--- src/rtl/alu_issue.sv ---
// alu_issue: RV32I decode/issue stage feeding the ALU through a 2-entry registered skid buffer.
module alu_issue (
  input  logic        clk,
  input  logic        rst,
  input  logic        in_valid,
  output logic        in_ready,
  input  logic [31:0] in_instr,
  input  logic [31:0] in_pc,
  input  logic [31:0] in_rs1_data,
  input  logic [31:0] in_rs2_data,
  output logic        out_valid,
  input  logic        out_ready,
  output logic [3:0]  out_opcode,
  output logic [31:0] out_alu_a,
  output logic [31:0] out_alu_b,
  output logic [4:0]  out_rd,
  output logic        out_wen,
  output logic        out_ls,
  output logic        out_illegal
);
  typedef enum logic [1:0] {EMPTY, ONE, FULL} state_t;
  typedef struct packed {
    logic [3:0]  opcode;
    logic [31:0] a;
    logic [31:0] b;
    logic [4:0]  rd;
    logic        wen;
    logic        ls;
    logic        illegal;
  } entry_t;
  localparam logic [3:0] OP_ADD = 4'd1;
  state_t state_q, state_d;
  entry_t dec, out_q, out_d, skid_q, skid_d;
  logic [2:0] f3;
  logic [6:0] f7;
  logic alt_r, alt_i, legal, accept, drain;
  logic [31:0] imm_i, imm_s, imm_u;
  assign f3 = in_instr[14:12];
  assign f7 = in_instr[31:25];
  assign alt_r = f7 == 7'h20;
  assign alt_i = alt_r && f3 == 3'd5;
  assign imm_i = {{20{in_instr[31]}}, in_instr[31:20]};
  assign imm_s = {{20{in_instr[31]}}, in_instr[31:25], in_instr[11:7]};
  assign imm_u = {in_instr[31:12], 12'b0};
  function automatic logic [3:0] alu_op(input logic [2:0] f, input logic alt);
    case (f)
      3'd0:    alu_op = alt ? 4'd2 : 4'd1;
      3'd1:    alu_op = 4'd6;
      3'd2:    alu_op = 4'd9;
      3'd3:    alu_op = 4'd10;
      3'd4:    alu_op = 4'd5;
      3'd5:    alu_op = alt ? 4'd7 : 4'd8;
      3'd6:    alu_op = 4'd4;
      default: alu_op = 4'd3;
    endcase
  endfunction
  always_comb begin
    dec = '0;
    dec.rd = in_instr[11:7];
    legal = 1'b1;
    case (in_instr[6:0])
      7'b0110011: begin
        dec.opcode = alu_op(f3, alt_r);
        dec.a = in_rs1_data;
        dec.b = in_rs2_data;
        dec.wen = 1'b1;
        legal = f7 == 7'h00 || (alt_r && (f3 == 3'd0 || f3 == 3'd5));
      end
      7'b0010011: begin
        dec.opcode = alu_op(f3, alt_i);
        dec.a = in_rs1_data;
        dec.b = (f3 == 3'd1 || f3 == 3'd5) ? {27'b0, in_instr[24:20]} : imm_i;
        dec.wen = 1'b1;
        legal = f3 == 3'd1 ? f7 == 7'h00 : f3 == 3'd5 ? (f7 == 7'h00 || alt_r) : 1'b1;
      end
      7'b0110111: begin
        dec.opcode = OP_ADD;
        dec.b = imm_u;
        dec.wen = 1'b1;
      end
      7'b0010111: begin
        dec.opcode = OP_ADD;
        dec.a = in_pc;
        dec.b = imm_u;
        dec.wen = 1'b1;
      end
      7'b0000011: begin
        dec.opcode = OP_ADD;
        dec.a = in_rs1_data;
        dec.b = imm_i;
        dec.ls = 1'b1;
        dec.wen = 1'b1;
      end
      7'b0100011: begin
        dec.opcode = OP_ADD;
        dec.a = in_rs1_data;
        dec.b = imm_s;
        dec.ls = 1'b1;
      end
      default: legal = 1'b0;
    endcase
    if (!legal) begin
      dec = '0;
      dec.rd = in_instr[11:7];
      dec.illegal = 1'b1;
    end
    if (dec.rd == 5'd0) dec.wen = 1'b0;
  end
  // ready depends only on the state register, never on out_ready
  assign in_ready = state_q != FULL;
  assign out_valid = state_q != EMPTY;
  assign accept = in_valid && in_ready;
  assign drain = out_valid && out_ready;
  always_comb begin
    state_d = state_q;
    out_d = out_q;
    skid_d = skid_q;
    case (state_q)
      EMPTY: begin
        if (accept) begin
          out_d = dec;
          state_d = ONE;
        end
      end
      ONE: begin
        if (accept && drain) out_d = dec;
        else if (accept) begin
          skid_d = dec;
          state_d = FULL;
        end else if (drain) state_d = EMPTY;
      end
      default: begin
        if (drain) begin
          out_d = skid_q;
          state_d = ONE;
        end
      end
    endcase
  end
  always_ff @(posedge clk) begin
    if (rst) begin
      state_q <= EMPTY;
      out_q <= '0;
      skid_q <= '0;
    end else begin
      state_q <= state_d;
      out_q <= out_d;
      skid_q <= skid_d;
    end
  end
  assign out_opcode = out_q.opcode;
  assign out_alu_a = out_q.a;
  assign out_alu_b = out_q.b;
  assign out_rd = out_q.rd;
  assign out_wen = out_q.wen;
  assign out_ls = out_q.ls;
  assign out_illegal = out_q.illegal;
endmodule

--- config.mk ---
export PLATFORM = asap7
export DESIGN_NAME = alu_issue
export DESIGN_NICKNAME = d
export VERILOG_FILES = /design/src/rtl/alu_issue.sv
export SDC_FILE = /design/constraint.sdc
export NUM_CORES = 1
export LEC_CHECK = 0
export BUFFER_PORTS_ARGS = -buffer_cell BUFx2_ASAP7_75t_R
export CAP_MARGIN = 10
export CORE_MARGIN = 1
export CORE_UTILIZATION = 45
export CORNER = BC
export CTS_CLUSTER_DIAMETER = 30
export CTS_CLUSTER_SIZE = 8
export DETAILED_ROUTE_END_ITERATION = 6
export PLACE_DENSITY = 0.79
export SLEW_MARGIN = 20
export SYNTH_ARGS = -nofsm -noshare
export SYNTH_HDL_FRONTEND = slang
export SYNTH_SLANG_ARGS = --single-unit
export TNS_END_PERCENT = 10
--- constraint.sdc ---
# times in ps, capacitances in fF
create_clock -name clk -period 250 [get_ports clk]
set_input_delay 37.5 -clock clk [delete_from_list [all_inputs] [get_ports clk]]
set_output_delay 37.5 -clock clk [all_outputs]
set_load 0.5 [all_outputs]
Word-level counts from Yosys, hierarchy flattened
Cells that the tools add are included.
Widths: inputs -> output; s select.
- register bits after elaboration: 154
- bits in latches: 0
- ROM bits: 0
- bits of input ports: 132
- memories kept: 0
- word-level logic and storage cells: 85
- RAM bits: 0
- reduce and logical (&&, ||, !) cells: 23
- multiplexer cells: 27
- equality and inequality tests: 19
- multipliers: 0
- divide/modulo/power cells: 0
- bitwise logic cells: 1
- add/subtract/negate cells: 0
- order comparisons: 0
- shift operators: 0
- operators by type and width (operator ; number):
    $mux 76 ; 4
    $pmux 32 s5 ; 1
    $pmux 76 s2 ; 1
    $pmux 32 s2 ; 1
    $pmux 4 s7 ; 2
    $mux 32 ; 1
    $eq 7x6->1 const B ; 4
    $eq 7x5->1 const B ; 2
    $mux 2 ; 7
    $pmux 4 s3 ; 1
    $eq 3x3->1 const B ; 3
    $mux 4 ; 2
    $ne 2x2->1 const B ; 4
    $reduce_or 4->1 ; 2
    $eq 7x2->1 const B ; 1
    $logic_not 7->1 ; 1
    $eq 3x2->1 const B ; 2
    $reduce_and 3->1 ; 2
    $logic_and 1x1->1 ; 5
    $logic_not 5->1 ; 1
    $mux 1 ; 5
    $reduce_or 5->1 ; 1
    $logic_or 1x1->1 ; 4
    $pmux 2 s2 ; 1
    11 further kinds ; 12

Longest topological paths before layout
Gate-level depths: netlist (run 1).
- depth after elaboration: 10
- gate-level depth with buffers: 9

Least setup slack after synthesis (run 1)
Ideal clock, no wire load.
- path type: in2reg
- from: input port in_instr[25]
- to: register skid_q[74] (netlist name)
- stages: 8
- path buffers: 2
- data required time: 236.1 ps
- slack: 13.8 ps
- arrival time: 222.3 ps
- path through: OR4x1 > OR3x2 > OAI22x1 > AOI211x1 > BUFx3 > BUFx2 > OR5x1 > AOI21x1
- cells in the longest elaborated chain, start to end: 6
- RTL lines (element ; RTL line ; RTL):
    start: declaration ; 7 ; input logic [31:0] in_instr,
    $eq 7x6->1 or $logic_not 7->1 (tied branches) ; 40, 67, 74 ;
    $logic_and 1x1->1 or $logic_or 1x1->1 (tied branches) ; 41, 74 ;
    $mux 4 or $mux 1 (tied branches) ; 52, 74 ;
    $pmux 4 s7 or $mux 1 (tied branches) ; 46, 74 ;
    $pmux 4 s3 or $pmux 1 s3 (tied branches) ; 61 ; case (in_instr[6:0])
    $mux 76 * ; 102 ; if (!legal) begin
    end signal: assignment ; 148 ; skid_q <= skid_d;
    end: declaration ; 33 ; entry_t dec, out_q, out_d, skid_q, skid_d;
Every way passes the cells marked *; elsewhere a longest branch is shown, timed or not.
A chain may end at the register's enable or synchronous reset.

Final worst setup path (run 1)
- from: register state_q[1]
- to: register out_q, in the netlist out_opcode[0]
- cells in the longest elaborated chain, start to end: 5
- RTL lines (element ; RTL line ; RTL):
    start: declaration ; 32 ; state_t state_q, state_d;
    start signal: assignment ; 146 ; state_q <= state_d;
    $ne 2x2->1 or $reduce_bool 2->1 (tied branches) ; 110, 111 ;
    $logic_and 1x1->1, on equally long branches ; 112, 113 ;
    $logic_and 1x1->1 ; 126 ; if (accept && drain) out_d = dec;
    $ne 2x2->1 (no source line) ; -- ;
    $reduce_and 3->1 (no source line) ; -- ;
    end signal: assignment ; 147 ; out_q <= out_d;
    end: declaration ; 33 ;
Several ways; a longest one is shown, not always the timed one.

==> results of run 1 <==
## synth_stat cells (13+ instances only)
cell / number / area, um2
DFFHQNx1: 154 / 44.9
AOI21x1: 64 / 7.46
AND3x1: 13 / 1.14
NAND2x1: 18 / 1.57
OA211x2: 17 / 1.98
BUFx2: 102 / 7.44
AO21x1: 77 / 6.74
OA21x2: 79 / 8.06
AOI22x1: 38 / 5.54
OR3x1: 126 / 11.0
INVx1: 95 / 4.16
AOI221x1: 83 / 16.9
## final cells by class
type | count | area share
clock buffer | 19 | 0.0261
clock inverter | 13 | 0.0214
inverter | 95 | 0.0278
multi-input combinational | 570 | 0.451
sequential | 154 | 0.299
tap | 122 | 0.0237
timing repair buffer | 286 | 0.151
## worst max-delay path: cells and delay by family, from the launching register on
kind                   cells  cell delay, ps
AOI/OAI and AO/OA          2              84
buffers and inverters      1              27
DFF                        1              59
## report_power, final
group	leakage, uW	internal [uW]	switching [uW]
sequential	0.0253	978	26.7
clock	0.00514	493	460
combinational	0.0565	169	180
## how the worst max path moves through the flow
stage / start / to / slack, ps / cells past startpoint
after floorplan: in_instr[25] / skid_q[74] / 14 / 8
after global placement: in_instr[25] / out_alu_a[2] / 8 / 9
after detailed placement: in_instr[25] / out_alu_a[2] / 6 / 9
after CTS: state_q[1] / in_ready / 22 / 3
after global routing: state_q[1] / in_ready / 16 / 3
final: state_q[1] / out_opcode[0] / 22 / 3
## routing by layer
| metal | part of all wire | GRT usage | up-vias |
|---|---|---|---|
| M1 | - | - | 3791 |
| M2 | 0.38 | 0.234 | 5321 |
| M3 | 0.47 | 0.201 | 653 |
| M4 | 0.12 | 0.0390 | 106 |
| M5 | 0.029 | 0.0213 | 0 |
| M6 | 0 | 0 | 0 |
| M7 | 0 | 0 | - |
## timing repair
action	4_1_cts	5_1_grt
hold buffers	26	11
endpoints found under the hold margin	21	10
endpoints found under the setup margin	0	0
## through the flow
| step | hold WS [ps] | area, um2 | instances |
|---|---|---|---|
| after detailed placement | 40.2 | 140 | 1190 |
| after global routing | 0.0137 | 150 | 1259 |
| after floorplan | 39.0 | 124 | 923 |
| final | 1.53 | 150 | 1259 |
| after global placement | 40.4 | 140 | 1190 |
| after CTS | 0.170 | 149 | 1248 |
## registers in the layout, indices dropped and copies added, names as in the netlist
| name | flops |
|---|---|
| out_rd | 5 |
| out_illegal | 1 |
| skid_q | 76 |
| out_wen | 1 |
| out_opcode | 4 |
| out_ls | 1 |
| state_q | 2 |
| out_alu_b | 32 |
| out_alu_a | 32 |
## kinds of logic after synthesis
| group | count (synthesis) | share of synthesized area |
|---|---|---|
| compound gates | 387 | 0.412 |
| simple gates | 182 | 0.130 |
| flops | 154 | 0.362 |
| buf+inv | 199 | 0.0947 |
| xor+xnor | 1 | 0.00129 |
==> impl_metrics.yaml, run 1 <==
outcome:
  status: "complete, no violations"
detailed_routing:
  final_antenna_net_count: 0
  drc: 0
  dr_wl_m3_um: 1400
  vias: 9871
  vias_per_cell: 7.84
  wl_um: 2950
  route.m4.wl_um: 355
  wl_m2_um: 1110
  first_pass_iters: 4
  wl_per_cell_um: 2.34
  drt-initial-drc-count: 282
timing:
  hold_violations: 0
  clock_skew_ps: 4.07
  slew_headroom: 0.413
  fin_crit_ps: 228
  finalSetupViolations: 0
  worst_pin_slew_ps: 188
  fin_crit_sh: 0.912
  drv_slew: 0
  fin_tns_setup_ps: 0
  grt_setup_unrepaired: "false"
  setup_slack_ps: 22.0
  clock.fmax_mhz: 4390
floorplan:
  dieArea_um2: 346
  core.rowCount: 61
  dieHeight_um: 18.6
  ios: 210
  die_x_um: 18.6
  start_util: 0.455
  core_area_um2: 273
synth:
  synth_seq_area_share: 0.362
  ys_warn_count: 1
  post_synth_num_cell_types: 31
  syn-instance-count: 923
  synth-async-reset-ratio: 0
  ys_seq_elements: 154
  synth_area_um2: 124
  ys.flop_type: "DFFHQNx1"
  synth.avg_cell_area_um2: 0.135
  synth.net_count: 1055
finish:
  multiInputGateArea_um2: 67.8
  mostFrequentLayoutCells: "BUFx2, DFFHQNx1, OR3x1"
  seqCellArea_um2: 44.9
  fillers: 1326
  drive_gt1_frac: 0.387
  layout_commonest_cell: "BUFx2"
  antenna_cells: 0
  area_growth_syn_to_layout_pct: 20.9
  fin_util: 0.550
  finalNetCount: 1256
worst_setup_path:
  critPathLaunchType: "flop"
  r2r_slack_ps: 22
  worstSetupEndpointType: "flop"
  r2r-start: "state_q[1]"
  crit_required_ps: 310
  critPathMaxStageDelay_ps: 66
  critPathSlowestCell: "OA211x2"
  r2r_cells: 3
  reg2reg_to: "out_opcode[0]"
  critPathKind: "flop to flop"
  cp_data_arrival_time_ps: 288
  path_cells: "BUFx6f > OA211x2 > OA21x2"
  critPathMaxFanout: 87
cts:
  clk_pin_slew_ps: 14
  cts_resized: 0
  root_buffer: "BUFx4"
  clkLatencyLatePin_ps: 65
  cts_sinks: 154
  clockBufferDepth: 2
  cts.htree.levels: 4
  cts_buffers: 17
  postCtsSetupBuffers: 0
  cts_tree: "built"
power:
  ir_drop_mv: 6.18
  power_leakage_uw: 0.0870
  p_total_uw: 2310
  p_per_area_nw_per_um2: 15300
global_routing:
  grt-ovfl-total: 0
  grt_pass1_vias: 9075
  grt_first_pass_wirelength_um: 4570
  grtUsageTotal: 0.101
  grt_max_degree: 88
hold_path:
  whs_endpoint: "skid_q[68]"
  worstHoldStart: "in_pc[28]"
  hold_path_depth: 4
  worstHoldPathType: "input port to flop"
job:
  drv_cap: 0
placement:
  io_buffers: 209
  dp_hpwl_um: 2060
  pre_cts_slack_ps: 6.09
  routabilityCongestion: 0.549
(Power assumes the default switching activity.)
==> inputs of run 2 (changes only) <==
--- a/config.mk
+++ b/config.mk
@@ -7,7 +7,7 @@
 export LEC_CHECK = 0
 export BUFFER_PORTS_ARGS = -buffer_cell BUFx2_ASAP7_75t_R
 export CAP_MARGIN = 10
-export CORE_MARGIN = 1
+export CORE_MARGIN = 1.5
 export CORE_UTILIZATION = 45
 export CORNER = BC
 export CTS_CLUSTER_DIAMETER = 30
==> impl_metrics.yaml, run 2 (synthesized netlist as in run 1, its figures left out) <==
detailed_routing:
  drc: 0
  final_antenna_net_count: 0
  wl_um: 3100
  first_pass_iters: 4
  route.m4.wl_um: 398
  dr_wl_m3_um: 1450
  vias: 9852
  wl_m2_um: 1150
  drt-initial-drc-count: 238
  wl_per_cell_um: 2.50
  vias_per_cell: 7.95
  highest_layer: "M5"
cts:
  cts_tree: "built"
  cts_sinks: 154
  root_buffer: "BUFx4"
  clockBufferDepth: 2
  cts_buffers: 17
  cts.htree.levels: 4
  clk_pin_slew_ps: 14
  clkLatencyLatePin_ps: 63
finish:
  fillers: 1366
  area_growth_syn_to_layout_pct: 19.9
  finalNetCount: 1236
  instances_no_fill: 1239
  finalInstanceArea_um2: 149
  regMostFlops: "skid_q"
  mostFrequentLayoutCells: "BUFx2, DFFHQNx1, OR3x1"
  fin_util: 0.546
  largest_reg_flops: 76
  drive_gt1_frac: 0.376
  layout_commonest_cell: "BUFx2"
  antenna_cells: 0
timing:
  clock.fmax_mhz: 4240
  drv_slew: 0
  hold_violations: 0
  clock_skew_ps: 3.42
  finalSetupViolations: 0
  fin_crit_ps: 236
  worst_pin_slew_ps: 315
  grt_setup_unrepaired: "false"
  fin_tns_setup_ps: 0
  slew_headroom: 0.0166
  fin_crit_sh: 0.943
worst_setup_path:
  critPathMaxFanout: 75
  crit_required_ps: 213
  critPathLaunchType: "flop"
  critPathKind: "flop to output pin"
  cp_data_arrival_time_ps: 198
  worstSetupEndpointType: "output pin"
placement:
  dp.cells: 1193
  io_buffers: 209
  dp_hpwl_um: 2230
  routabilityCongestion: 0.555
  postPlaceCellArea_um2: 141
floorplan:
  core.rowCount: 61
  die_x_um: 19.6
  ios: 210
  start_util: 0.455
  dieHeight_um: 19.6
  core_area_um2: 273
  dieArea_um2: 385
global_routing:
  grt-ovfl-total: 0
  grt_max_degree: 76
  grt_first_pass_wirelength_um: 4760
  grt_pass1_vias: 8833
  grtUsageTotal: 0.0947
power:
  p_total_uw: 2510
  power_leakage_uw: 0.0880
  ir_drop_mv: 7.02
  p_per_area_nw_per_um2: 16900
outcome:
  status: "complete, no violations"
job:
  drv_cap: 0
hold_path:
  worstHoldPathType: "input port to flop"
run 2: cell count changes in the layout (fill, tap and decap cells not counted), moves of 2 or more:
cell | previous run | this run
BUFx24 | 1 | 5
CKINVDCx8 | 2 | 0
BUFx2 | 245 | 224
CKINVDCx5p33 | 6 | 1
BUFx3 | 19 | 22
BUFx12 | 0 | 3
INVx8 | 2 | 0
INVx5 | 0 | 2
run 2: metrics by stage:
| step | hold WS (ps) | setup WS (ps) |
|---|---|---|
| 2_1_floorplan | 39.0 | 13.8 |
| 3_3_place_gp | 40.4 | 8.69 |
| 3_5_place_dp | 40.1 | 6.54 |
| 4_1_cts | 0.424 | 0.127 |
| 5_1_grt | 0.0871 | 3.84 |
| 6_report | 1.40 | 14.3 |
run 2: worst paths after layout:
check / startpoint / end / slack, ps / cells past startpoint
max reg2reg: state_q[0] / out_ls / 37 / 5
min reg2reg: out_rd[2] / out_rd[2] / 40 / 1
min: in_rs1_data[5] / skid_q[45] / 1 / 4
max: state_q[1] / in_ready / 14 / 4
run 2: metal layers:
| layer | track usage | vias to the layer above |
|---|---|---|
| M5 | 0.0223 | 0 |
| M6 | 0 | 0 |
| M4 | 0.0460 | 104 |
| M7 | 0 | - |
| M1 | - | 3751 |
| M2 | 0.215 | 5332 |
| M3 | 0.180 | 665 |
run 2: layout make-up:
| cell class | instances | area, um2 | area share |
|---|---|---|---|
| repair buffers | 266 | 21.3 | 0.143 |
| well taps | 122 | 3.56 | 0.0239 |
| clock inverters | 5 | 0.758 | 0.00509 |
| multi-input cells | 570 | 67.8 | 0.455 |
| inverters | 95 | 4.23 | 0.0284 |
| clock buffers | 27 | 6.40 | 0.0430 |
| flip-flops and latches | 154 | 44.9 | 0.302 |
run 2: repair_timing:
action                     CTS  global route
setup buffers                0             0
setup endpoints to repair    1             1
hold endpoints to repair     5             6
gates resized for setup      3             3
hold buffers                 5             9
run 2: critical path: stages, from the launching register on:
cell	delay, ps
DFFHQNx3	52
BUFx10	28
INVx6	22
NAND2x1	9
BUFx2	15
run 2: power breakdown:
part / internal, uW / total, uW / leakage (uW) / switching (uW)
sequential: 979 / 1010 / 0.0253 / 26.1
combinational: 167 / 348 / 0.0560 / 180
clock: 750 / 1160 / 0.00672 / 409
==> inputs of run 3 (changes only) <==
--- a/config.mk
+++ b/config.mk
@@ -7,6 +7,7 @@
 export LEC_CHECK = 0
 export BUFFER_PORTS_ARGS = -buffer_cell BUFx2_ASAP7_75t_R
 export CAP_MARGIN = 10
+export CORE_ASPECT_RATIO = 1.1
 export CORE_MARGIN = 1.5
 export CORE_UTILIZATION = 45
 export CORNER = BC
==> impl_metrics.yaml, run 3 (synthesized netlist as in run 1, its figures left out) <==
timing:
  fin_crit_sh: 0.873
  fin_tns_setup_ps: 0
  slew_headroom: 0.506
  clock_skew_ps: 3.27
  worst_pin_slew_ps: 158
  fin_crit_ps: 218
  hold_violations: 0
  clock.fmax_mhz: 4580
  drv_slew: 0
  finalSetupViolations: 0
  grt_setup_unrepaired: "false"
  setup_slack_ps: 31.9
placement:
  io_buffers: 209
  pre_cts_slack_ps: 4.34
  postPlaceCellArea_um2: 141
  routabilityCongestion: 0.557
  dp_hpwl_um: 2210
detailed_routing:
  vias: 9883
  final_antenna_net_count: 0
  first_pass_iters: 4
  drt-initial-drc-count: 204
  wl_um: 3060
  drc: 0
  vias_per_cell: 7.88
  wl_per_cell_um: 2.44
finish:
  fillers: 1350
  largest_reg_flops: 76
  finalInstanceArea_um2: 148
  regMostFlops: "skid_q"
  layout_commonest_cell: "BUFx2"
  multiInputGateArea_um2: 67.8
  antenna_cells: 0
  area_growth_syn_to_layout_pct: 19.1
  finalNetCount: 1245
  drive_gt1_frac: 0.381
  seqCellArea_um2: 44.9
  mostFrequentLayoutCells: "BUFx2, DFFHQNx1, OR3x1"
worst_setup_path:
  worstSetupEndpointType: "output pin"
  cp_data_arrival_time_ps: 181
  critPathKind: "flop to output pin"
  critPathLaunchType: "flop"
  crit_required_ps: 213
  critPathMaxFanout: 17
cts:
  cts_tree: "built"
  cts_resized: 0
  clkLatencyLatePin_ps: 62
  root_buffer: "BUFx4"
  clk_pin_slew_ps: 13
  cts_buffers: 17
  cts_sinks: 154
  clockBufferDepth: 2
  cts.htree.levels: 4
global_routing:
  grt_first_pass_wirelength_um: 4730
  grt-ovfl-total: 0
  grt_pass1_vias: 8830
  grtUsageTotal: 0.0939
  grt_max_degree: 74
floorplan:
  ios: 210
  core_area_um2: 273
  die_x_um: 18.8
  dieArea_um2: 385
  core.rowCount: 64
  start_util: 0.454
  dieHeight_um: 20.4
power:
  ir_drop_mv: 5.34
  power_leakage_uw: 0.0855
  p_total_uw: 2210
  p_per_area_nw_per_um2: 15000
job:
  drv_cap: 0
outcome:
  status: "complete, no violations"
hold_path:
  worstHoldPathType: "input port to flop"
==> run 3: cell count changes in the layout (fill, tap and decap cells not counted), moves of 2 or more <==
cell and change:
INVx3 +2, BUFx24 -5, BUFx6f -2, BUFx3 +6, INVx5 +4, BUFx12 -3, BUFx2 +5
==> run 3: path summary, 6_finish.rpt <==
check,startpoint,endpoint,slack [ps],cells past startpoint
setup reg to reg,state_q[1],out_rd[4],38,3
hold / removal,in_pc[30],skid_q[70],2,4
hold reg to reg,out_rd[0],out_rd[0],40,1
setup / recovery,state_q[1],in_ready,32,3
==> run 3: repair_timing <==
action	in CTS	in global routing
hold endpoints to repair	6	11
setup buffers	0	0
hold buffers	6	14
==> run 3: layout make-up <==
type,instances,area share
clock buffers,19,0.0240
well taps,128,0.0252
multi-input cells,570,0.458
inverters,95,0.0282
flip-flops and latches,154,0.304
clock inverters,13,0.0134
repair buffers,275,0.147
==> run 3: critical path, stage by stage (launching register included) <==
cell and delay [ps]:
DFFHQNx3 59, INVx2 32, NAND2x1 9, BUFx2 16
==> run 3: power breakdown <==
group	leakage (uW)	switching (uW)	internal [uW]	total, uW
Clock	0.00442	427	434	860
Combinational	0.0558	181	166	347
Sequential	0.0253	26.4	978	1000
Total	0.0855	634	1580	2210
==> run 3: through the flow <==
stage | instances | util | hold slack [ps]
finish | 1254 | 0.541 | 2.07
global route | 1254 | 0.541 | 0.128
CTS | 1240 | 0.537 | 0.373
detailed placement | 1202 | 0.515 | 40.0
global placement | 1202 | 0.515 | 40.5
floorplan | 923 | - | 39.0
==> run 3: layer usage <==
| metal | up-vias | global-route usage | routed length [um] |
|---|---|---|---|
| M7 | - | 0 | 0 |
| M6 | 0 | 0 | 0 |
| M5 | 0 | 0.0238 | 124 |
| M4 | 116 | 0.0392 | 363 |
| M3 | 674 | 0.178 | 1420 |
| M2 | 5324 | 0.218 | 1150 |
| M1 | 3769 | - | - |
